This design was run with a modified .lib file in place of the original IHP SG13G2 PDK's. Gate delays, capacitances and power were changed (see the excerpt below), so these are not the results of the original IHP SG13G2. The PDK's .lef, .gds and wire RC files are unchanged.

## src/rtl/pq_pkg.sv

```systemverilog
// Shared key-value payload and priority-queue geometry for pq_if devices and their initiators.
package pq_pkg;

    localparam int unsigned KEY_WIDTH   = 8;
    localparam int unsigned VAL_WIDTH   = 8;
    localparam int unsigned PQ_CAPACITY = 8;

    typedef struct packed {
        logic [KEY_WIDTH-1:0] key;
        logic [VAL_WIDTH-1:0] val;
    } kv_t;

endpackage

```

## src/rtl/pq_batch_sorter_if.sv

```systemverilog
// Input stream, sorted output stream and pq_if command/status bundle of pq_batch_sorter.
interface pq_batch_sorter_if;
    import pq_pkg::*;

    logic in_valid;
    logic in_ready;
    kv_t  in_kv;
    logic in_last;
    logic out_valid;
    logic out_ready;
    kv_t  out_kv;
    logic out_last;
    logic overflow;
    logic pq_enq;
    logic pq_deq;
    kv_t  pq_kvi;
    kv_t  pq_kvo;
    logic pq_full;
    logic pq_empty;
    logic pq_busy;

    // master: the sorter itself; slave: producers, consumer and the PQ device
    modport master (
        input  in_valid, in_kv, in_last, out_ready, pq_kvo, pq_full, pq_empty, pq_busy,
        output in_ready, out_valid, out_kv, out_last, overflow, pq_enq, pq_deq, pq_kvi
    );

    modport slave (
        output in_valid, in_kv, in_last, out_ready, pq_kvo, pq_full, pq_empty, pq_busy,
        input  in_ready, out_valid, out_kv, out_last, overflow, pq_enq, pq_deq, pq_kvi
    );

endinterface

```

## src/rtl/pq_batch_sorter.sv

```systemverilog
// Fills an attached priority queue with one input batch, then drains it in ascending key order.
module pq_batch_sorter
    import pq_pkg::*;
#(
    parameter int unsigned GUARD_CYCLES = 1
) (
    input  logic            clk,
    input  logic            rst,
    pq_batch_sorter_if.master bus
);

    localparam int unsigned CNT_W = $clog2(PQ_CAPACITY + 1);
    localparam int unsigned GRD_W = (GUARD_CYCLES > 0) ? $clog2(GUARD_CYCLES + 1) : 1;
    localparam logic [CNT_W-1:0] CNT_MAX = CNT_W'(PQ_CAPACITY);

    typedef enum logic [1:0] {
        FILL     = 2'd0,
        ENQ_WAIT = 2'd1,
        DRAIN    = 2'd2,
        DEQ_WAIT = 2'd3
    } state_t;

    state_t           state,     state_d;
    logic [CNT_W-1:0] cnt,       cnt_d;
    logic [GRD_W-1:0] gcnt,      gcnt_d;
    logic             last,      last_d;
    logic             overflow,  overflow_d;
    logic             out_valid, out_valid_d;
    logic             out_last,  out_last_d;
    kv_t              out_kv,    out_kv_d;
    logic             pq_enq,    pq_enq_d;
    logic             pq_deq,    pq_deq_d;
    kv_t              pq_kvi,    pq_kvi_d;
    logic             in_ready_c;

    // State and registered outputs
    always_ff @(posedge clk) begin
        if (rst) begin
            state     <= FILL;
            cnt       <= '0;
            gcnt      <= '0;
            last      <= 1'b0;
            overflow  <= 1'b0;
            out_valid <= 1'b0;
            out_last  <= 1'b0;
            out_kv    <= '0;
            pq_enq    <= 1'b0;
            pq_deq    <= 1'b0;
            pq_kvi    <= '0;
        end else begin
            state     <= state_d;
            cnt       <= cnt_d;
            gcnt      <= gcnt_d;
            last      <= last_d;
            overflow  <= overflow_d;
            out_valid <= out_valid_d;
            out_last  <= out_last_d;
            out_kv    <= out_kv_d;
            pq_enq    <= pq_enq_d;
            pq_deq    <= pq_deq_d;
            pq_kvi    <= pq_kvi_d;
        end
    end

    // Next state; commands are registered so the guard window starts with the command cycle
    always_comb begin
        state_d     = state;
        cnt_d       = cnt;
        gcnt_d      = gcnt;
        last_d      = last;
        overflow_d  = overflow;
        out_valid_d = out_valid;
        out_last_d  = out_last;
        out_kv_d    = out_kv;
        pq_enq_d    = 1'b0;
        pq_deq_d    = 1'b0;
        pq_kvi_d    = pq_kvi;
        in_ready_c  = 1'b0;

        if (out_valid && bus.out_ready) begin
            out_valid_d = 1'b0;
        end

        unique case (state)
            FILL: begin
                in_ready_c = !bus.pq_busy && !bus.pq_full;
                if (bus.in_valid && in_ready_c) begin
                    pq_enq_d = 1'b1;
                    pq_kvi_d = bus.in_kv;
                    if (cnt != CNT_MAX) begin
                        cnt_d = cnt + CNT_W'(1);
                    end
                    last_d  = bus.in_last;
                    gcnt_d  = GRD_W'(GUARD_CYCLES);
                    state_d = ENQ_WAIT;
                end
            end
            ENQ_WAIT: begin
                if (gcnt != '0) begin
                    gcnt_d = gcnt - GRD_W'(1);
                end else if (!bus.pq_busy) begin
                    if (last) begin
                        state_d = DRAIN;
                    end else if (bus.pq_full) begin
                        overflow_d = 1'b1;
                        state_d    = DRAIN;
                    end else begin
                        state_d = FILL;
                    end
                end
            end
            DRAIN: begin
                // An empty PQ with cnt != 0 is a device protocol error: hold here without dequeuing
                if (!bus.pq_busy && !bus.pq_empty && (!out_valid || bus.out_ready)) begin
                    out_kv_d    = bus.pq_kvo;
                    out_valid_d = 1'b1;
                    out_last_d  = (cnt == CNT_W'(1));
                    pq_deq_d    = 1'b1;
                    if (cnt != '0) begin
                        cnt_d = cnt - CNT_W'(1);
                    end
                    gcnt_d  = GRD_W'(GUARD_CYCLES);
                    state_d = DEQ_WAIT;
                end
            end
            DEQ_WAIT: begin
                if (gcnt != '0) begin
                    gcnt_d = gcnt - GRD_W'(1);
                end else if (!bus.pq_busy) begin
                    state_d = (cnt != '0) ? DRAIN : FILL;
                end
            end
            default: begin
                state_d = FILL;
            end
        endcase
    end

    assign bus.in_ready  = in_ready_c && !rst;
    assign bus.out_valid = out_valid;
    assign bus.out_kv    = out_kv;
    assign bus.out_last  = out_last;
    assign bus.overflow  = overflow;
    assign bus.pq_enq    = pq_enq;
    assign bus.pq_deq    = pq_deq;
    assign bus.pq_kvi    = pq_kvi;

endmodule

```

## src/flat_wrapper.sv

```systemverilog
// flat-port wrapper written by rule: the top's interface ports become plain ports
module pq_batch_sorter_flat import pq_pkg::*;
#(
    parameter int unsigned GUARD_CYCLES = 1
)
  (clk, rst, bus_in_valid, bus_in_kv, bus_in_last, bus_out_ready, bus_pq_kvo, bus_pq_full, bus_pq_empty, bus_pq_busy, bus_in_ready, bus_out_valid, bus_out_kv, bus_out_last, bus_overflow, bus_pq_enq, bus_pq_deq, bus_pq_kvi);
  pq_batch_sorter_if bus_i ();
  input  logic clk;
  input  logic rst;
  input wire logic [$bits(bus_i.in_valid)-1:0] bus_in_valid;
  input wire logic [$bits(bus_i.in_kv)-1:0] bus_in_kv;
  input wire logic [$bits(bus_i.in_last)-1:0] bus_in_last;
  input wire logic [$bits(bus_i.out_ready)-1:0] bus_out_ready;
  input wire logic [$bits(bus_i.pq_kvo)-1:0] bus_pq_kvo;
  input wire logic [$bits(bus_i.pq_full)-1:0] bus_pq_full;
  input wire logic [$bits(bus_i.pq_empty)-1:0] bus_pq_empty;
  input wire logic [$bits(bus_i.pq_busy)-1:0] bus_pq_busy;
  output wire logic [$bits(bus_i.in_ready)-1:0] bus_in_ready;
  output wire logic [$bits(bus_i.out_valid)-1:0] bus_out_valid;
  output wire logic [$bits(bus_i.out_kv)-1:0] bus_out_kv;
  output wire logic [$bits(bus_i.out_last)-1:0] bus_out_last;
  output wire logic [$bits(bus_i.overflow)-1:0] bus_overflow;
  output wire logic [$bits(bus_i.pq_enq)-1:0] bus_pq_enq;
  output wire logic [$bits(bus_i.pq_deq)-1:0] bus_pq_deq;
  output wire logic [$bits(bus_i.pq_kvi)-1:0] bus_pq_kvi;
  assign bus_i.in_valid = bus_in_valid;
  assign bus_i.in_kv = bus_in_kv;
  assign bus_i.in_last = bus_in_last;
  assign bus_i.out_ready = bus_out_ready;
  assign bus_i.pq_kvo = bus_pq_kvo;
  assign bus_i.pq_full = bus_pq_full;
  assign bus_i.pq_empty = bus_pq_empty;
  assign bus_i.pq_busy = bus_pq_busy;
  assign bus_in_ready = bus_i.in_ready;
  assign bus_out_valid = bus_i.out_valid;
  assign bus_out_kv = bus_i.out_kv;
  assign bus_out_last = bus_i.out_last;
  assign bus_overflow = bus_i.overflow;
  assign bus_pq_enq = bus_i.pq_enq;
  assign bus_pq_deq = bus_i.pq_deq;
  assign bus_pq_kvi = bus_i.pq_kvi;
  pq_batch_sorter #(.GUARD_CYCLES(GUARD_CYCLES)) u_core (.clk(clk), .rst(rst), .bus(bus_i));
endmodule
```

## config.mk

```make
export PLATFORM = ihp-sg13g2
export DESIGN_NAME = pq_batch_sorter_flat
export DESIGN_NICKNAME = d
export VERILOG_FILES = /design/src/rtl/pq_pkg.sv /design/src/rtl/pq_batch_sorter_if.sv /design/src/rtl/pq_batch_sorter.sv /design/src/flat_wrapper.sv
export SDC_FILE = /design/constraint.sdc
export NUM_CORES = 1
export LEC_CHECK = 0
export ABC_CLOCK_PERIOD_IN_PS = 1700
export BUFFER_PORTS_ARGS = -buffer_cell sg13g2_buf_1
export CORE_MARGIN = 20
export CORE_UTILIZATION = 40
export CTS_CLUSTER_DIAMETER = 120
export DETAILED_ROUTE_END_ITERATION = 10
export LIB_FILES = /design/modified/sg13g2_stdcell_typ_1p20V_25C.lib
export PLACE_DENSITY = 0.65
export REMOVE_ABC_BUFFERS = 1
export SLEW_MARGIN = 40
export SYNTH_ARGS = -nofsm -noshare
export SYNTH_HDL_FRONTEND = slang
export SYNTH_SLANG_ARGS = --single-unit
```

## constraint.sdc

```tcl
create_clock -name clk -period 1.7 [get_ports clk]
set_clock_uncertainty 0.15 [all_clocks]
set_input_delay 0.085 -clock clk [delete_from_list [all_inputs] [get_ports clk]]
set_output_delay 0.085 -clock clk [all_outputs]
set_load 0.1 [all_outputs]
```

## ihp-sg13g2_excerpts/config.mk

```make
# From ihp-sg13g2/config.mk (excerpt)
# A value set with ?= is a default, which the design's own settings replace.
export DONT_USE_CELLS += \
sg13g2_lgcp_1 \
sg13g2_sighold \
sg13g2_slgcp_1 \
sg13g2_dfrbp_2
export MIN_ROUTING_LAYER    ?= Metal2
export MAX_ROUTING_LAYER    ?= Metal5
```

## ihp-sg13g2_excerpts/tech.lef

```lef
# From ihp-sg13g2/lef/sg13g2_tech.lef (excerpt)
LAYER Metal1
  TYPE ROUTING ;
  DIRECTION HORIZONTAL ;
  PITCH 0.42 ;
  WIDTH 0.16 ;
END Metal1
LAYER Metal2
  TYPE ROUTING ;
  DIRECTION VERTICAL ;
  PITCH 0.48 ;
  WIDTH 0.20 ;
END Metal2
LAYER Metal3
  TYPE ROUTING ;
  DIRECTION HORIZONTAL ;
  PITCH 0.42 ;
  WIDTH 0.20 ;
END Metal3
LAYER Metal4
  TYPE ROUTING ;
  DIRECTION VERTICAL ;
  PITCH 0.48 ;
  WIDTH 0.20 ;
END Metal4
LAYER Metal5
  TYPE ROUTING ;
  DIRECTION HORIZONTAL ;
  PITCH 0.42 ;
  WIDTH 0.20 ;
END Metal5
# From ihp-sg13g2/lef/sg13g2_stdcell.lef (excerpt)
SITE CoreSite
  CLASS CORE ;
  SIZE 0.48 BY 3.78 ;
END CoreSite
```

## ihp-sg13g2_excerpts/setRC.tcl

```tcl
# From ihp-sg13g2/setRC.tcl (excerpt)
# kohm/um and pF/um, for estimates until the routed wires are extracted.
set_layer_rc -layer Metal2 -resistance 2.53519E-03 -capacitance 1.69121E-04
set_layer_rc -layer Metal3 -resistance 1.54329E-03 -capacitance 1.82832E-04
set_layer_rc -layer Metal4 -resistance 6.31424E-04 -capacitance 1.66454E-04
set_layer_rc -layer Metal5 -resistance 6.84051E-04 -capacitance 8.57431E-05
set_wire_rc -signal -resistance 2.07259E-03 -capacitance 1.73072E-04
set_wire_rc -clock -resistance 2.48603E-03 -capacitance 1.44812E-04
```

## ihp-sg13g2_excerpts/modified/cells.lib

```liberty
/* modified .lib: these are not the original PDK's values */
/* Excerpt of the modified library that the flow read. It holds, for a selection of cell families,
   the type with the most total area after synthesis of the first run. It also covers part of the
   worst setup path after layout of the first run. Delay tables are given for some arcs of that
   path, cut to the rows and columns near its slews and loads. Of an arc's conditions, only those
   that set its delay on the path are kept. The other tables are samples, cut to their first index
   points. Other cells, attributes and tables are omitted. */
/* /design/modified/sg13g2_stdcell_typ_1p20V_25C.lib (modified) */
library (sg13g2_stdcell_typ_1p20V_25C) {
  delay_model : table_lookup;
  capacitive_load_unit (1,pf);
  leakage_power_unit : "1pW";
  time_unit : "1ns";
  voltage_unit : "1V";
  nom_voltage : 1.2;
  power_lut_template (POWER_7x7ds1) {
    variable_1 : input_transition_time;
    variable_2 : total_output_net_capacitance;
  }
  lu_table_template (TIMING_DELAY_7x7ds1) {
    variable_1 : input_net_transition;
    variable_2 : total_output_net_capacitance;
  }
  power_lut_template (passive_POWER_7x1ds1) {
    variable_1 : input_transition_time;
  }
  cell (sg13g2_a21o_1) {
    area : 12.7008;
    pin (X) {
      direction : "output";
      function : "((A1*A2)+B1)";
      max_capacitance : 0.3;
      timing () {
        related_pin : "A2";
        timing_sense : positive_unate;
        timing_type : combinational;
        when : "!B1";
        cell_fall (TIMING_DELAY_7x7ds1) {
          index_1 ("0.0186, 0.0966");
          index_2 ("0.001, 0.0234");
          values ( \
            "0.144796, 0.237648", \
            "0.189798, 0.283596" \
          );
        }
      }
    }
    pin (A1) {
      direction : "input";
      capacitance : 0.00255453;
      rise_capacitance : 0.00254738;
      fall_capacitance : 0.00256168;
    }
    pin (A2) {
      direction : "input";
      capacitance : 0.0026389;
      rise_capacitance : 0.00268031;
      fall_capacitance : 0.00259748;
    }
    pin (B1) {
      direction : "input";
      capacitance : 0.00247373;
      rise_capacitance : 0.0025342;
      fall_capacitance : 0.00241327;
    }
  }
  cell (sg13g2_a21oi_1) {
    area : 9.072;
    cell_leakage_power : 168.281;
    pin (Y) {
      direction : "output";
      function : "!((A1*A2)+B1)";
      max_capacitance : 0.3;
      internal_power () {
        related_pin : "B1";
        rise_power (POWER_7x7ds1) {
          index_1 ("0.0186, 0.0966, 0.174");
          index_2 ("0.001, 0.0234");
          values ( \
            "0.0014772, 0.00177194", \
            "0.00143805, 0.00160801", \
            "0.00153949, 0.00155758" \
          );
        }
      }
    }
    pin (A1) {
      direction : "input";
      capacitance : 0.00283308;
      rise_capacitance : 0.00280676;
      fall_capacitance : 0.0028594;
    }
    pin (A2) {
      direction : "input";
      capacitance : 0.00286652;
      rise_capacitance : 0.00291007;
      fall_capacitance : 0.00282297;
    }
    pin (B1) {
      direction : "input";
      capacitance : 0.00270559;
      rise_capacitance : 0.00277187;
      fall_capacitance : 0.00263932;
    }
  }
  cell (sg13g2_and2_1) {
    area : 9.072;
    cell_leakage_power : 207.791;
    pin (X) {
      direction : "output";
      function : "(A*B)";
      max_capacitance : 0.3;
      timing () {
        related_pin : "B";
        timing_sense : positive_unate;
        timing_type : combinational;
        cell_fall (TIMING_DELAY_7x7ds1) {
          index_1 ("0.174, 0.3294");
          index_2 ("0.001, 0.0234, 0.039");
          values ( \
            "0.170415, 0.253604, 0.303401", \
            "0.217439, 0.305531, 0.355323" \
          );
        }
      }
    }
    pin (A) {
      direction : "input";
      capacitance : 0.00292394;
      rise_capacitance : 0.00292603;
      fall_capacitance : 0.00292185;
    }
    pin (B) {
      direction : "input";
      capacitance : 0.00291654;
      rise_capacitance : 0.00297792;
      fall_capacitance : 0.00285515;
    }
  }
  cell (sg13g2_buf_1) {
    area : 7.2576;
    cell_leakage_power : 225.047;
    pin (X) {
      direction : "output";
      function : "A";
      max_capacitance : 0.3;
      timing () {
        related_pin : "A";
        timing_sense : positive_unate;
        timing_type : combinational;
        cell_rise (TIMING_DELAY_7x7ds1) {
          index_1 ("0.0186, 0.0966, 0.174");
          index_2 ("0.001, 0.0234, 0.039");
          values ( \
            "0.0382697, 0.0887925, 0.122346", \
            "0.0638902, 0.114906, 0.148514", \
            "0.0799168, 0.1315, 0.165044" \
          );
        }
      }
    }
    pin (A) {
      direction : "input";
      capacitance : 0.00219549;
      rise_capacitance : 0.00222395;
      fall_capacitance : 0.00216703;
    }
  }
  cell (sg13g2_dfrbpq_1) {
    area : 48.9888;
    cell_leakage_power : 592.199;
    pin (Q) {
      direction : "output";
      function : "IQ";
      max_capacitance : 0.3;
      timing () {
        related_pin : "CLK";
        timing_sense : non_unate;
        timing_type : rising_edge;
        cell_rise (TIMING_DELAY_7x7ds1) {
          index_1 ("0.0186, 0.0966, 0.174");
          index_2 ("0.001, 0.0234, 0.039");
          values ( \
            "0.156312, 0.221556, 0.264872", \
            "0.193883, 0.259702, 0.303134", \
            "0.219552, 0.28525, 0.328671" \
          );
        }
      }
    }
    pin (CLK) {
      direction : "input";
      capacitance : 0.00307434;
      rise_capacitance : 0.00329598;
      fall_capacitance : 0.00281577;
      internal_power () {
        rise_power (passive_POWER_7x1ds1) {
          index_1 ("0.0186, 0.0966");
          values ( \
            "0.010384, 0.0100209" \
          );
        }
      }
    }
    pin (D) {
      direction : "input";
      capacitance : 0.00157578;
      rise_capacitance : 0.00156458;
      fall_capacitance : 0.00158699;
    }
    pin (RESET_B) {
      direction : "input";
      capacitance : 0.00564619;
      rise_capacitance : 0.00565721;
      fall_capacitance : 0.005637;
    }
    ff (IQ,IQN) {
      clear : "RESET_B'";
      clocked_on : "CLK";
      next_state : "D";
    }
  }
  cell (sg13g2_inv_1) {
    area : 5.4432;
    cell_leakage_power : 130.417;
    pin (Y) {
      direction : "output";
      function : "!(A)";
      max_capacitance : 0.3;
      timing () {
        related_pin : "A";
        timing_sense : negative_unate;
        timing_type : combinational;
        cell_rise (TIMING_DELAY_7x7ds1) {
          index_1 ("0.0186, 0.0966");
          index_2 ("0.001, 0.0234, 0.039");
          values ( \
            "0.0203591, 0.0840479, 0.126856", \
            "0.0394351, 0.126105, 0.170619" \
          );
        }
      }
    }
    pin (A) {
      direction : "input";
      capacitance : 0.00332624;
      rise_capacitance : 0.00338627;
      fall_capacitance : 0.00326622;
    }
  }
  cell (sg13g2_mux2_1) {
    area : 18.144;
    cell_leakage_power : 379.362;
    pin (X) {
      direction : "output";
      function : "(!S*A0)+(S*A1)";
      max_capacitance : 0.3;
      timing () {
        related_pin : "A1";
        timing_sense : positive_unate;
        timing_type : combinational;
        cell_fall (TIMING_DELAY_7x7ds1) {
          index_1 ("0.0186, 0.0966");
          index_2 ("0.001, 0.0234");
          values ( \
            "0.138701, 0.245628", \
            "0.184005, 0.292345" \
          );
        }
      }
    }
    pin (A0) {
      direction : "input";
      capacitance : 0.00278055;
      rise_capacitance : 0.00282301;
      fall_capacitance : 0.00273808;
    }
    pin (A1) {
      direction : "input";
      capacitance : 0.00288461;
      rise_capacitance : 0.0029269;
      fall_capacitance : 0.00284232;
    }
    pin (S) {
      direction : "input";
      capacitance : 0.00505031;
      rise_capacitance : 0.00509659;
      fall_capacitance : 0.00500403;
    }
  }
  cell (sg13g2_nand2_1) {
    area : 7.2576;
    cell_leakage_power : 101.557;
    pin (Y) {
      direction : "output";
      function : "!(A*B)";
      max_capacitance : 0.3;
      internal_power () {
        related_pin : "B";
        rise_power (POWER_7x7ds1) {
          index_1 ("0.0186, 0.0966, 0.174");
          index_2 ("0.001, 0.0234, 0.039");
          values ( \
            "0.00203324, 0.00218702, 0.0021613", \
            "0.00187423, 0.00204513, 0.00205055", \
            "0.00199549, 0.00198085, 0.00201953" \
          );
        }
      }
    }
    pin (A) {
      direction : "input";
      capacitance : 0.00294365;
      rise_capacitance : 0.00298619;
      fall_capacitance : 0.0029011;
    }
    pin (B) {
      direction : "input";
      capacitance : 0.00303768;
      rise_capacitance : 0.00315795;
      fall_capacitance : 0.0029174;
    }
  }
  cell (sg13g2_nand2b_1) {
    area : 9.072;
    pin (Y) {
      direction : "output";
      function : "!(!A_N*B)";
      max_capacitance : 0.3;
      timing () {
        related_pin : "B";
        timing_sense : negative_unate;
        timing_type : combinational;
        cell_fall (TIMING_DELAY_7x7ds1) {
          index_1 ("0.0966, 0.174");
          index_2 ("0.0234, 0.039");
          values ( \
            "0.24691, 0.342285", \
            "0.292282, 0.392409" \
          );
        }
      }
    }
    pin (A_N) {
      direction : "input";
      capacitance : 0.00228702;
      rise_capacitance : 0.00231754;
      fall_capacitance : 0.00225651;
    }
    pin (B) {
      direction : "input";
      capacitance : 0.00308588;
      rise_capacitance : 0.00320658;
      fall_capacitance : 0.00296518;
    }
  }
  cell (sg13g2_nor2_1) {
    area : 7.2576;
    cell_leakage_power : 145.945;
    pin (Y) {
      direction : "output";
      function : "!(A+B)";
      max_capacitance : 0.3;
      timing () {
        related_pin : "A";
        timing_sense : negative_unate;
        timing_type : combinational;
        cell_rise (TIMING_DELAY_7x7ds1) {
          index_1 ("0.0186, 0.0966");
          index_2 ("0.001, 0.0234, 0.039");
          values ( \
            "0.04027, 0.166, 0.252188", \
            "0.0629862, 0.195878, 0.282356" \
          );
        }
      }
    }
    pin (A) {
      direction : "input";
      capacitance : 0.00297987;
      rise_capacitance : 0.00295194;
      fall_capacitance : 0.0030078;
    }
    pin (B) {
      direction : "input";
      capacitance : 0.00286068;
      rise_capacitance : 0.00293291;
      fall_capacitance : 0.00278843;
    }
  }
  cell (sg13g2_o21ai_1) {
    area : 9.072;
    cell_leakage_power : 250.747;
    pin (Y) {
      direction : "output";
      function : "!((A1+A2)*B1)";
      max_capacitance : 0.3;
      timing () {
        related_pin : "A1";
        timing_sense : negative_unate;
        timing_type : combinational;
        cell_rise (TIMING_DELAY_7x7ds1) {
          index_1 ("0.0186, 0.0966, 0.174");
          index_2 ("0.001, 0.0234");
          values ( \
            "0.0541416, 0.181138", \
            "0.0772321, 0.207386", \
            "0.092246, 0.22985" \
          );
        }
      }
    }
    pin (A1) {
      direction : "input";
      capacitance : 0.00316926;
      rise_capacitance : 0.00325633;
      fall_capacitance : 0.00308218;
    }
    pin (A2) {
      direction : "input";
      capacitance : 0.00314016;
      rise_capacitance : 0.00331589;
      fall_capacitance : 0.00296444;
    }
    pin (B1) {
      direction : "input";
      capacitance : 0.00301705;
      rise_capacitance : 0.00310164;
      fall_capacitance : 0.00293246;
    }
  }
  cell (sg13g2_tiehi) {
    area : 7.2576;
    cell_leakage_power : 106.842;
    pin (L_HI) {
      direction : "output";
      function : "1";
    }
  }
  cell (sg13g2_xnor2_1) {
    area : 14.5152;
    cell_leakage_power : 290.203;
    pin (Y) {
      direction : "output";
      function : "!(A^B)";
      max_capacitance : 0.3;
      timing () {
        related_pin : "A";
        timing_sense : non_unate;
        timing_type : combinational;
        cell_rise (TIMING_DELAY_7x7ds1) {
          index_1 ("0.0186, 0.0966, 0.174");
          index_2 ("0.001, 0.0234, 0.039");
          values ( \
            "0.0582038, 0.199464, 0.295691", \
            "0.0876734, 0.233884, 0.330501", \
            "0.105981, 0.263613, 0.361064" \
          );
        }
      }
    }
    pin (A) {
      direction : "input";
      capacitance : 0.00652128;
      rise_capacitance : 0.00655978;
      fall_capacitance : 0.00648278;
    }
    pin (B) {
      direction : "input";
      capacitance : 0.00590244;
      rise_capacitance : 0.00592715;
      fall_capacitance : 0.00587773;
    }
  }
}
```

The following results are with the modified .lib, not the original.
== Yosys cells after proc, flatten, opt, wreduce, memory -nomap -nowiden ==
Index checks and enable logic that the tools add are counted.

* Equality and inequality tests: 13
* Reduce and logical (&&, ||, !) cells: 24
* Mux-type cells: 25
* Add/subtract/negate cells: 3
* Bitwise logic cells: 5

{| class="wikitable"
|+ Operator list
! kind !! count
|-
| two-way mux 2 bit || 9
|-
| two-way mux 4 bit || 4
|-
| AND reduction 5 bit || 2
|-
| two-way mux 1 bit || 9
|-
| != test 2 x 1 -> 1 bit, second input constant || 4
|-
| != test 2 bit, second input constant || 4
|-
| case mux 2 bit (4 select lines) || 1
|-
| case mux 4 bit (2 select lines) || 1
|-
| logical AND 1 bit || 6
|-
| AND reduction 2 bit || 3
|-
| AND reduction 6 bit || 1
|-
| OR reduction 2 bit || 3
|-
| logical NOT 1 bit || 5
|-
| NOT 1 bit || 5
|-
| adder 4 x 1 -> 4 bit, second input constant || 1
|-
| == test 2 bit, second input constant || 2
|-
| == test 4 x 1 -> 1 bit, second input constant || 1
|-
| != test 4 bit, second input constant || 1
|-
| nonzero test 4 bit || 1
|-
| subtractor 4 x 1 -> 4 bit, second input constant || 1
|-
| case mux 1 bit (3 select lines) || 1
|-
| == test 2 x 1 -> 1 bit, second input constant || 1
|-
| logical NOT 2 bit || 1
|-
| nonzero test 2 bit || 1
|-
| 2 further kinds || 2
|}

* Input port bits: 40
* Flip-flop bits (word level): 45
* Logic and storage cells: 83

== Longest topological paths before layout ==
Gate-level depths: netlist of the first run.

* Depth after elaboration: 5
* Gate-level depth with buffers: 6

== Worst setup path before layout of the first run ==
OpenSTA, ideal clock, no wires.

* Path type: flip-flop to flip-flop
* Start: register u_core.state[1]
* End: register u_core.bus.pq_kvi[0] (netlist name)
* Buffers on the path: 1
* Data required time: 1412 ps
* Stages on the path, launching flop included: 6
* Arrival: 1817 ps
* Slack: -405 ps
* Library setup time: 138 ps
* Path through: dfrbpq_1 -> nor4_2 -> nor2b_1 -> nand2_1 -> buf_1 -> a22oi_1

* Longest elaborated chain between the ends: 2

{| class="wikitable"
|+ RTL lines
! what !! RTL line !! RTL
|-
| start, declared || pq_batch_sorter.sv:23 || <nowiki>state_t state, state_d;</nowiki>
|-
| start signal, assigned || pq_batch_sorter.sv:51 || <nowiki>state <= state_d;</nowiki>
|-
| logical NOT 2 bit || pq_batch_sorter.sv:84 || <nowiki>unique case (state)</nowiki>
|-
| AND reduction 2 bit (no line) || -- ||
|}

Every way passes these cells.
A chain may end at the register's enable or synchronous reset.

== Worst setup path in the final report of the first run ==
* Start: register u_core.state[1]
* End: register u_core.cnt[2]

* Longest elaborated chain between the ends: 3

{| class="wikitable"
|+ RTL lines
! what !! RTL line !! RTL
|-
| == test 2 bit or logical NOT 2 bit (tied branches) || pq_batch_sorter.sv:84 ||
|-
| != test 2 x 1 -> 1 bit (no line) or nonzero test 2 bit (tied branches) || -- ||
|-
| AND reduction 5 bit (no line) || -- ||
|-
| end signal, assigned || pq_batch_sorter.sv:52 || <nowiki>cnt <= cnt_d;</nowiki>
|-
| end, declared || pq_batch_sorter.sv:24 || <nowiki>logic [CNT_W-1:0] cnt, cnt_d;</nowiki>
|}

Several ways; a longest one is shown, not always the timed one.

== Cells and area after synthesis of the first run, for the excerpt's cell types ==
{| class="wikitable"
|+ Cells by type
! cell !! count !! total area (um2)
|-
| dfrbpq_1 || 45 || 2204.5
|-
| nand2_1 || 40 || 290.3
|-
| a21oi_1 || 25 || 226.8
|-
| nand2b_1 || 21 || 190.5
|-
| inv_1 || 20 || 108.9
|-
| buf_1 || 11 || 79.8
|-
| nor2_1 || 10 || 72.6
|-
| o21ai_1 || 5 || 45.4
|-
| mux2_1 || 2 || 36.3
|-
| a21o_1 || 2 || 25.4
|-
| and2_1 || 2 || 18.1
|-
| xnor2_1 || 1 || 14.5
|-
| tiehi || 1 || 7.3
|-
| other types (10) || 33 || 362.2
|-
| all cells || 218 || 3682.6
|}

== Cell delays on the worst setup path of the routed design of the first run ==
Extracted parasitics: loads include the wires, and delays are computed at the effective capacitance, not at the whole load.

* Path type: flip-flop to flip-flop
* Clock arrival at the launching flip-flop: 0.1692 ns

{| class="wikitable"
|+ Arcs
! cell !! timing arc !! edge in and out !! input wire delay (ns) !! input transition (ns) !! fanout !! output load (pF) !! cell delay (ns)
|-
| dfrbpq_1 || CLK->Q || rise->rise || 0.0000 || 0.0365 || 7 || 0.0313 || 0.2523
|-
| nand2b_1 || B->Y || rise->fall || 0.0000 || 0.1324 || 6 || 0.0263 || 0.2858
|-
| and2_1 || B->X || fall->fall || 0.0003 || 0.2431 || 2 || 0.0080 || 0.2181
|-
| mux2_1 || A1->X || fall->fall || 0.0000 || 0.0569 || 2 || 0.0091 || 0.2000
|-
| a21o_1 || A2->X || fall->fall || 0.0001 || 0.0737 || 1 || 0.0034 || 0.1866
|-
| a21oi_1 || A1->Y || fall->rise || 0.0000 || 0.0411 || 1 || 0.0027 || 0.0927
|}

* Arrival: 1.4050 ns
* Data required time: 1.5875 ns
* Slack: 0.1825 ns

The following results are with the modified .lib, not the original.
==> impl_metrics.csv, run 1 <==
group,metric,value,unit
cts,cts_buffer_depth,2,
timing,finalWorstPathRequiredPeriod,1.52,ns
floorplan,die_height,136,um
layout,share_of_post_route_cells_with_drive_strength_above_1,3.33,%
run,drv_cap,0,
worst_setup_path,rrSetupSlack,0.18,ns
worst_setup_path,crit_required,1.59,ns
pwr,design_power_total,0.00203,W
floorplan,tap_cells,0,
grt,grt_antenna_before_repair,0,
route,drtPass1Iterations,4,
route,antenna_violating_nets_post_route,0,
layout,num_antenna_cells,0,
worst_setup_path,capture_point_of_the_critical_path,"u_core.cnt[2]$_SDFFE_PP0P_",
pwr,ir_worst_vdd,3.54,mV
cts,cts_hold_buf,33,
worst_setup_path,endpoint_kind_of_the_worst_setup_timing_path,"flop",
timing,timing.final.crit_share,89.3,%
timing,timing_worst_slew_pin_value,0.337,ns
pwr,power_per_cell_area,380,nW/um^2
cts,numCtsBuffers,9,
synth,syn-cell-area,3680,sq um
cts,cts_tree,"done",
cts,clk_pin_slew,0.04,ns
timing,report.final.hold_viol_count,0,
timing,drv_fanout,0,
synth,synth_cells,218,
synth,synthDominantAreaCellType,"sg13g2_dfrbpq_1",
worst_setup_path,critPathArrivalTime,1.41,ns
timing,rsz0062_at_grt,"false",
route,routed-via-count,1870,
layout,final.fill_count,454,
timing,finalSetupTns,0,ns
route,via_per_inst,4.79,
timing,setup_viol_count_final,0,
timing,timing.fmax,659,MHz
cts,cts_setup_buffers,0,
layout,layout.nets,429,
placement,place.port_buffers,77,
worst_setup_path,cp-start-kind,"flop",
route,drt-initial-drc-count,91,
floorplan,fp.dieArea,18500,sq um
route,totalWireLength,8320,um
floorplan,io-pin-count,78,
grt,grt_pass1_vias,2050,
cts,cts.sink_count,45,
cts,clock_tree.htree_level_count,3,
timing,slew_violations,0,
layout,multi_input_area,1280,sq um
synth,netlist.area_leader.share,59.9,%
cts,ctsResizeCount,0,
grt,grt_max_degree,9,
layout,area_growth,44.5,%
floorplan,start_util,42.5,%
synth,syn_avg_cell_area,16.9,sq um
worst_setup_path,worst_r2r_endpoint,"u_core.cnt[2]$_SDFFE_PP0P_",
worst_setup_path,critical_register_to_register_path_startpoint,"u_core.state[1]$_SDFFE_PP0P_",
min_path,worst_hold_path_type,"input pin to flop",
placement,hpwl,6220,um
run_status,run_status,"completed",
floorplan,placement_rows,24,
cts,cts-root-buf,"sg13g2_buf_4",
cts,clock_latency,0.17,ns
grt,grt_pass1_wl,13200,um
synth,synth-warning-count,1,
floorplan,core_area,8670,sq um
grt,gr_ovfl_total,0,
synth,ys_seq_elements,45,
synth,synth_top_cells_by_area,"sg13g2_dfrbpq_1 (60%), sg13g2_nand2_1 (7.9%), sg13g2_a21oi_1 (6.2%)",
floorplan,die_width,136,um
placement,routabilityCongestion,0.533,
grt,grt_util_all_layers,6.53,%
worst_setup_path,crit_start,"u_core.state[1]$_SDFFE_PP0P_",
worst_setup_path,path_class,"flop to flop",
layout,regArea,2200,sq um
route,post-route-drc-count,0,
route,detail_route.wl_per_cell,21.3,um
timing,slew_headroom,86.5,%
synth,synth.yosys.seq_area_share,59.9,%
pwr,cellLeakagePower,425,nW
worst_setup_path,worstRegToRegCells,5,
worst_setup_path,path_max_fanout,7,
synth,yosysUniqueCellTypes,23,
[metrics by stage]
step                area (sq um)  setup WS, ns  utilization (%)  cells  hold WS [ns]
floorplan                   3920        -0.729                -    251      -0.00964
global placement            4640         0.257             53.5    345         0.113
detailed placement          4640         0.198             53.5    345         0.120
CTS                         5320         0.183             61.4    390        0.0486
global route                5320        0.0655             61.4    390        0.0661
finish                      5320         0.182             61.4    390        0.0520
[layout by cell type (no fill, tap or decap)]
cell type,count
sg13g2_buf_1,92
sg13g2_dfrbpq_1,45
sg13g2_tiehi,45
sg13g2_nand2_1,40
sg13g2_dlygate4sd3_1,33
sg13g2_a21oi_1,25
sg13g2_inv_1,23
sg13g2_nand2b_1,21
sg13g2_a22oi_1,18
sg13g2_nor2_1,10
sg13g2_buf_4,9
sg13g2_o21ai_1,5
sg13g2_nand3_1,4
sg13g2_nor2b_1,3
sg13g2_nor4_1,2
sg13g2_and2_1,2
sg13g2_a21o_1,2
sg13g2_mux2_1,2
sg13g2_buf_8,2
sg13g2_nor4_2,1
sg13g2_nor2b_2,1
sg13g2_nor3_1,1
sg13g2_xnor2_1,1
sg13g2_nand4_1,1
sg13g2_nand3b_1,1
sg13g2_and4_1,1
[Yosys cell counts (all sizes together)]
library cell / instances
a21o: 2
a21oi: 25
a22oi: 18
and2: 2
and4: 1
buf: 11
dfrbpq: 45
inv: 20
mux2: 2
nand2: 40
nand2b: 21
nand3: 4
nand3b: 1
nand4: 1
nor2: 10
nor2b: 4
nor3: 1
nor4: 3
o21ai: 5
tiehi: 1
xnor2: 1
[flip-flops by register name (all words and copies together) (netlist names)]
register and count:
u_core.bus.overflow 1, u_core.bus.out_valid 1, u_core.cnt 4, u_core.bus.out_kv 16, u_core.bus.pq_deq 1, u_core.bus.out_last 1
u_core.state 2, u_core.gcnt 1, u_core.bus.pq_kvi 16, u_core.last 1, u_core.bus.pq_enq 1
[how the worst min path moves through the flow]
stage	startpoint	end	slack [ns]	depth (start not counted)
finish	rst	u_core.cnt[0]$_SDFFE_PP0P_	0.05	3
global route	rst	u_core.bus.overflow$_SDFFE_PP0P_	0.07	3
CTS	rst	u_core.bus.overflow$_SDFFE_PP0P_	0.05	3
detailed placement	bus_in_kv[13]	u_core.bus.pq_kvi[13]$_SDFFE_PP0P_	0.12	3
global placement	bus_in_kv[5]	u_core.bus.pq_kvi[5]$_SDFFE_PP0P_	0.11	3
floorplan	rst	u_core.bus.out_last$_SDFFE_PP0P_	-0.01	1
[report_power, final]
part / total (W) / internal, W / switching [W]
Sequential: 0.00139 / 0.00138 / 0.0000115
Clock: 0.000407 / 0.000160 / 0.000246
Combinational: 0.000226 / 0.0000748 / 0.000152
Total: 0.00203 / 0.00162 / 0.000409
[worst max-delay path, cell delays in order, from the launching register on]
cell and delay [ns]:
sg13g2_dfrbpq_1 0.25, sg13g2_nand2b_1 0.29, sg13g2_and2_1 0.22, sg13g2_mux2_1 0.20, sg13g2_a21o_1 0.19, sg13g2_a21oi_1 0.09
[cell type report]
cell class	count	share of cell area (%)
multi-input cells	141	24.1
clock inverters	3	0.307
repair buffers	127	23.6
flip-flops and latches	45	41.4
tie cells	45	6.13
inverters	20	2.04
clock buffers	9	2.45
[cells by family after synthesis]
kind of cell	share of synthesized area, %
multiplexers	0.985
flip-flops	59.9
AO/OA/AOI/OAI	13.4
other	0.197
AND/OR/NAND/NOR	20.1
buffers and inverters	5.12
XOR/XNOR	0.394
[metal layers]
| metal | routed length (um) | global-route usage (%) | share of wire (%) |
|---|---|---|---|
| Metal5 | 0 | 0 | 0 |
| Metal4 | 60 | 0 | 0.72 |
| Metal3 | 3780 | 10.1 | 45 |
| Metal2 | 4490 | 16.8 | 54 |
Note: power is estimated with default switching activity, not from simulation.
==> run 2, diff against run 1 <==
Settings changed: ABC_CLOCK_PERIOD_IN_PS 1700 to 1800.
Clock period 1.7 ns to 1.8 ns, I/O delays scaled along.
The following results are with the modified .lib, not the original.
==> run 2 against run 1 <==
Sequential share of layout area up 0.26 points. Power fell by 5.9%. Combinational power is 7% lower. Critical endpoint is now u_core.cnt[3]$_SDFFE_PP0P_. Highest routed layer unchanged.
==> impl_metrics.csv, run 2 (synthesized netlist as in run 1, its figures left out) <==
group,metric,value,unit
route,antenna_violating_nets_post_route,0,
layout,layout_top_registers,"u_core.bus.out_kv x16, u_core.bus.pq_kvi x16, u_core.cnt x4",
pwr,cellLeakagePower,421,nW
timing,report.final.hold_viol_count,0,
timing,finalWorstPathRequiredPeriod,1.55,ns
layout,final_cell_mix,"sg13g2_buf_1 (94), sg13g2_dfrbpq_1 (45), sg13g2_tiehi (45), sg13g2_nand2_1 (40), sg13g2_dlygate4sd3_1 (33)",
layout,area_growth,43.6,%
min_path,worst_hold_path_type,"input pin to flop",
worst_setup_path,crit_required,1.69,ns
cts,cts_hold_buf,33,
timing,timing.fmax,646,MHz
run,drv_cap,0,
pwr,ir_worst_vdd,4.78,mV
cts,clock_tree.htree_level_count,3,
run_status,run_status,"completed",
route,drtPass1Iterations,4,
worst_setup_path,path_class,"flop to flop",
floorplan,die_height,136,um
cts,cts_buffer_depth,2,
cts,clk_pin_slew,0.04,ns
route,drt-initial-drc-count,71,
floorplan,core_area,8670,sq um
route,detail_route.wl_per_cell,20.5,um
cts,cts.sink_count,45,
timing,slew_headroom,86.7,%
floorplan,start_util,42.5,%
layout,layout.nets,429,
timing,rsz0062_at_grt,"false",
floorplan,die_width,136,um
layout,final.fill_count,471,
placement,routabilityCongestion,0.532,
cts,ctsResizeCount,0,
floorplan,placement_rows,24,
layout,layout_commonest_cell,"sg13g2_buf_1",
cts,cts-root-buf,"sg13g2_buf_4",
placement,place.port_buffers,77,
worst_setup_path,endpoint_kind_of_the_worst_setup_timing_path,"flop",
placement,hpwl,6090,um
route,routed-via-count,1863,
floorplan,fp.dieArea,18500,sq um
timing,timing.final.crit_share,86.0,%
timing,timing_worst_slew_pin_value,0.334,ns
timing,slew_violations,0,
placement,place.detailed.instances,345,
grt,grt_antenna_before_repair,0,
cts,clock_latency,0.17,ns
worst_setup_path,cp-start-kind,"flop",
route,via_per_inst,4.78,
cts,numCtsBuffers,9,
grt,grt_max_degree,9,
grt,gr_ovfl_total,0,
grt,grt_pass1_vias,1999,
route,totalWireLength,8000,um
worst_setup_path,critPathArrivalTime,1.44,ns
worst_setup_path,path_max_fanout,6,
floorplan,io-pin-count,78,
timing,drv_fanout,0,
pwr,power_per_cell_area,360,nW/um^2
route,post-route-drc-count,0,
timing,setup_viol_count_final,0,
layout,finish.cell_count_without_fillers,390,
layout,share_of_post_route_cells_with_drive_strength_above_1,2.82,%
layout,num_antenna_cells,0,
floorplan,tap_cells,0,
timing,worst_case_hold_slack,0.0445,ns
cts,cts_tree,"done",
cts,cts_setup_buffers,0,
grt,grt_util_all_layers,6.20,%
grt,grt_pass1_wl,12500,um
run 2: path summary, 6_finish.rpt:
kind	start	to	slack [ns]	depth (start not counted)
setup reg to reg	u_core.state[0]$_SDFFE_PP0P_	u_core.cnt[3]$_SDFFE_PP0P_	0.25	5
setup / recovery	u_core.state[0]$_SDFFE_PP0P_	u_core.cnt[3]$_SDFFE_PP0P_	0.25	5
hold reg to reg	u_core.bus.overflow$_SDFFE_PP0P_	u_core.bus.overflow$_SDFFE_PP0P_	0.17	2
hold / removal	rst	u_core.cnt[0]$_SDFFE_PP0P_	0.04	3
run 2: power by group:
group	total (W)	internal, W	switching, W
Sequential	0.00132	0.00130	0.0000112
Clock	0.000379	0.000151	0.000227
Combinational	0.000211	0.0000705	0.000141
run 2: routing by layer:
layer / GRT usage [%] / wire [um]
Metal4: 0 / 49
Metal5: 0 / 0
Metal2: 15.7 / 4250
Metal3: 9.78 / 3700
run 2: critical path: stages, from the launching register on:
cell             delay [ns]
sg13g2_dfrbpq_1        0.23
sg13g2_nor4_2          0.19
sg13g2_nand2_1         0.18
sg13g2_a22oi_1         0.32
sg13g2_nand3_1         0.21
sg13g2_a21oi_1         0.14
run 2: final cells by class:
cell class              instances  area, sq um  area share (%)
clock buffers                   9          131            2.47
tie cells                      45          327            6.17
repair buffers                127         1220            23.1
clock inverters                 3         16.3           0.309
inverters                      20          109            2.06
multi-input cells             141         1280            24.2
flip-flops and latches         45         2200            41.7
run 2: stage by stage:
step                      worst slack, ns  total power, W  utilization (%)  instance area [sq um]  TNS (ns)
after floorplan                    -0.629         0.00145                -                   3920    -12.84
after global placement              0.332         0.00150             53.1                   4600         0
after detailed placement            0.269         0.00150             53.1                   4600         0
after CTS                           0.247         0.00193             61.1                   5290         0
after global routing                0.110         0.00197             61.1                   5290         0
final                               0.252         0.00191             61.1                   5290         0
==> run 3, diff against run 2 <==
Settings changed: PLACE_DENSITY 0.65 to 0.73, SLEW_MARGIN 40 to 30.
The following results are with the modified .lib, not the original.
==> run 3 against run 2 <==
Global-route usage increased by 0.38 points. Combinational power increased by 2%. Power increased by 0.29%. Non-clock buffer count increased by 3. Sequential power about the same. Clock power about the same. Sequential cell count unchanged. Routed wire length increased by 5.8%. Maximum frequency increased by 0.39%. First-iteration DRC count increased by 54%. Largest cell class unchanged. Highest routed layer unchanged.
==> impl_metrics.csv, run 3 (synthesized netlist as in run 1, its figures left out) <==
group,metric,value,unit
run_status,run_status,"completed",
cts,cts_setup_buffers,0,
min_path,hold-path-cell-count,3,
pwr,design_power_total,0.00191,W
grt,grt_antenna_before_repair,0,
cts,clk_pin_slew,0.04,ns
cts,cts.sink_count,45,
layout,layout_top_registers,"u_core.bus.out_kv x16, u_core.bus.pq_kvi x16, u_core.cnt x4",
placement,pre_cts_ws,0.294,ns
route,routed-via-count,1910,
layout,num_antenna_cells,0,
route,via_per_inst,4.86,
route,totalWireLength,8460,um
grt,grt_max_degree,9,
timing,finalWorstPathRequiredPeriod,1.54,ns
placement,place.port_buffers,77,
route,detail_route.wl_per_cell,21.5,um
layout,final_util,61.3,%
timing,timing.fmax,649,MHz
worst_setup_path,path_max_fanout,7,
placement,hpwl,6310,um
grt,grt_pass1_vias,2019,
layout,final_cell_mix,"sg13g2_buf_1 (97), sg13g2_dfrbpq_1 (45), sg13g2_tiehi (45), sg13g2_nand2_1 (40), sg13g2_dlygate4sd3_1 (33)",
cts,cts_buffer_depth,2,
run,drv_cap,0,
grt,gr_ovfl_total,0,
worst_setup_path,endpoint_kind_of_the_worst_setup_timing_path,"flop",
placement,routabilityCongestion,0.550,
grt,grt_pass1_wl,13100,um
layout,final.fill_count,461,
timing,drv_fanout,0,
cts,cts_tree,"done",
cts,cts-root-buf,"sg13g2_buf_4",
layout,share_of_post_route_cells_with_drive_strength_above_1,2.80,%
floorplan,core_area,8670,sq um
floorplan,tap_cells,0,
floorplan,io-pin-count,78,
timing,worst_case_hold_slack,0.0707,ns
timing,rsz0062_at_grt,"false",
timing,slew_headroom,86.7,%
cts,clock_tree.htree_level_count,3,
floorplan,placement_rows,24,
worst_setup_path,worstRegToRegCells,5,
route,antenna_violating_nets_post_route,0,
floorplan,die_width,136,um
route,drtPass1Iterations,4,
timing,timing_worst_slew_pin_value,0.334,ns
cts,numCtsBuffers,9,
floorplan,die_height,136,um
worst_setup_path,crit_required,1.68,ns
floorplan,start_util,42.5,%
floorplan,fp.dieArea,18500,sq um
layout,area_growth,44.2,%
min_path,worst_hold_path_type,"input pin to flop",
pwr,power_per_cell_area,360,nW/um^2
layout,layout.nets,432,
route,post-route-drc-count,0,
pwr,cellLeakagePower,419,nW
timing,setup_viol_count_final,0,
worst_setup_path,cp-start-kind,"flop",
worst_setup_path,critPathArrivalTime,1.42,ns
worst_setup_path,path_class,"flop to flop",
timing,final.setup.worst_slack,0.258,ns
layout,layout_commonest_cell,"sg13g2_buf_1",
timing,timing.final.crit_share,85.7,%
timing,report.final.hold_viol_count,0,
cts,clock_latency,0.17,ns
pwr,ir_worst_vdd,5.48,mV
timing,slew_violations,0,
route,drt-initial-drc-count,109,
grt,grt_util_all_layers,6.58,%
run 3: cell types whose count changed in the layout (fill, tap and decap cells not counted), sizes merged:
cell and change:
buf +3
run 3: report_power, final:
part           internal (W)  switching [W]
registers           0.00130      0.0000112
logic             0.0000706       0.000144
clock network      0.000151       0.000229
run 3: worst paths after layout:
check	start	end	slack, ns
setup reg to reg	u_core.state[1]$_SDFFE_PP0P_	u_core.cnt[2]$_SDFFE_PP0P_	0.26
setup / recovery	u_core.state[1]$_SDFFE_PP0P_	u_core.cnt[2]$_SDFFE_PP0P_	0.26
hold / removal	rst	u_core.cnt[0]$_SDFFE_PP0P_	0.07
hold reg to reg	u_core.bus.overflow$_SDFFE_PP0P_	u_core.bus.overflow$_SDFFE_PP0P_	0.17
run 3: per-stage QoR:
step	setup TNS [ns]	instances	cell area, sq um
floorplan	-12.84	251	3920
global placement	0	348	4630
detailed placement	0	348	4630
CTS	0	393	5310
global route	0	393	5310
finish	0	393	5310
run 3: layout make-up:
type | instances | area (sq um) | share of cell area (%)
clock inverter | 3 | 16.3 | 0.307
sequential | 45 | 2200 | 41.5
tie | 45 | 327 | 6.15
timing repair buffer | 130 | 1240 | 23.4
inverter | 20 | 109 | 2.05
clock buffer | 9 | 131 | 2.46
multi-input combinational | 141 | 1280 | 24.1
run 3: worst max-delay path, stage by stage (launching register included):
cell             delay, ns
sg13g2_dfrbpq_1       0.25
sg13g2_nand2b_1       0.27
sg13g2_and2_1         0.23
sg13g2_mux2_1         0.21
sg13g2_a21o_1         0.19
sg13g2_a21oi_1        0.11
run 3: per-layer routing:
layer   share of wire (%)  global-route usage [%]  wire length, um
Metal5                  0                       0                0
Metal4               0.63                       0               53
Metal3                 46                    10.3             3890
Metal2                 53                    16.8             4520
run 3: timing repair:
item	4_1_cts	5_1_grt
hold buffers	33	0
gates resized for setup	0	0
hold endpoints to repair	33	0
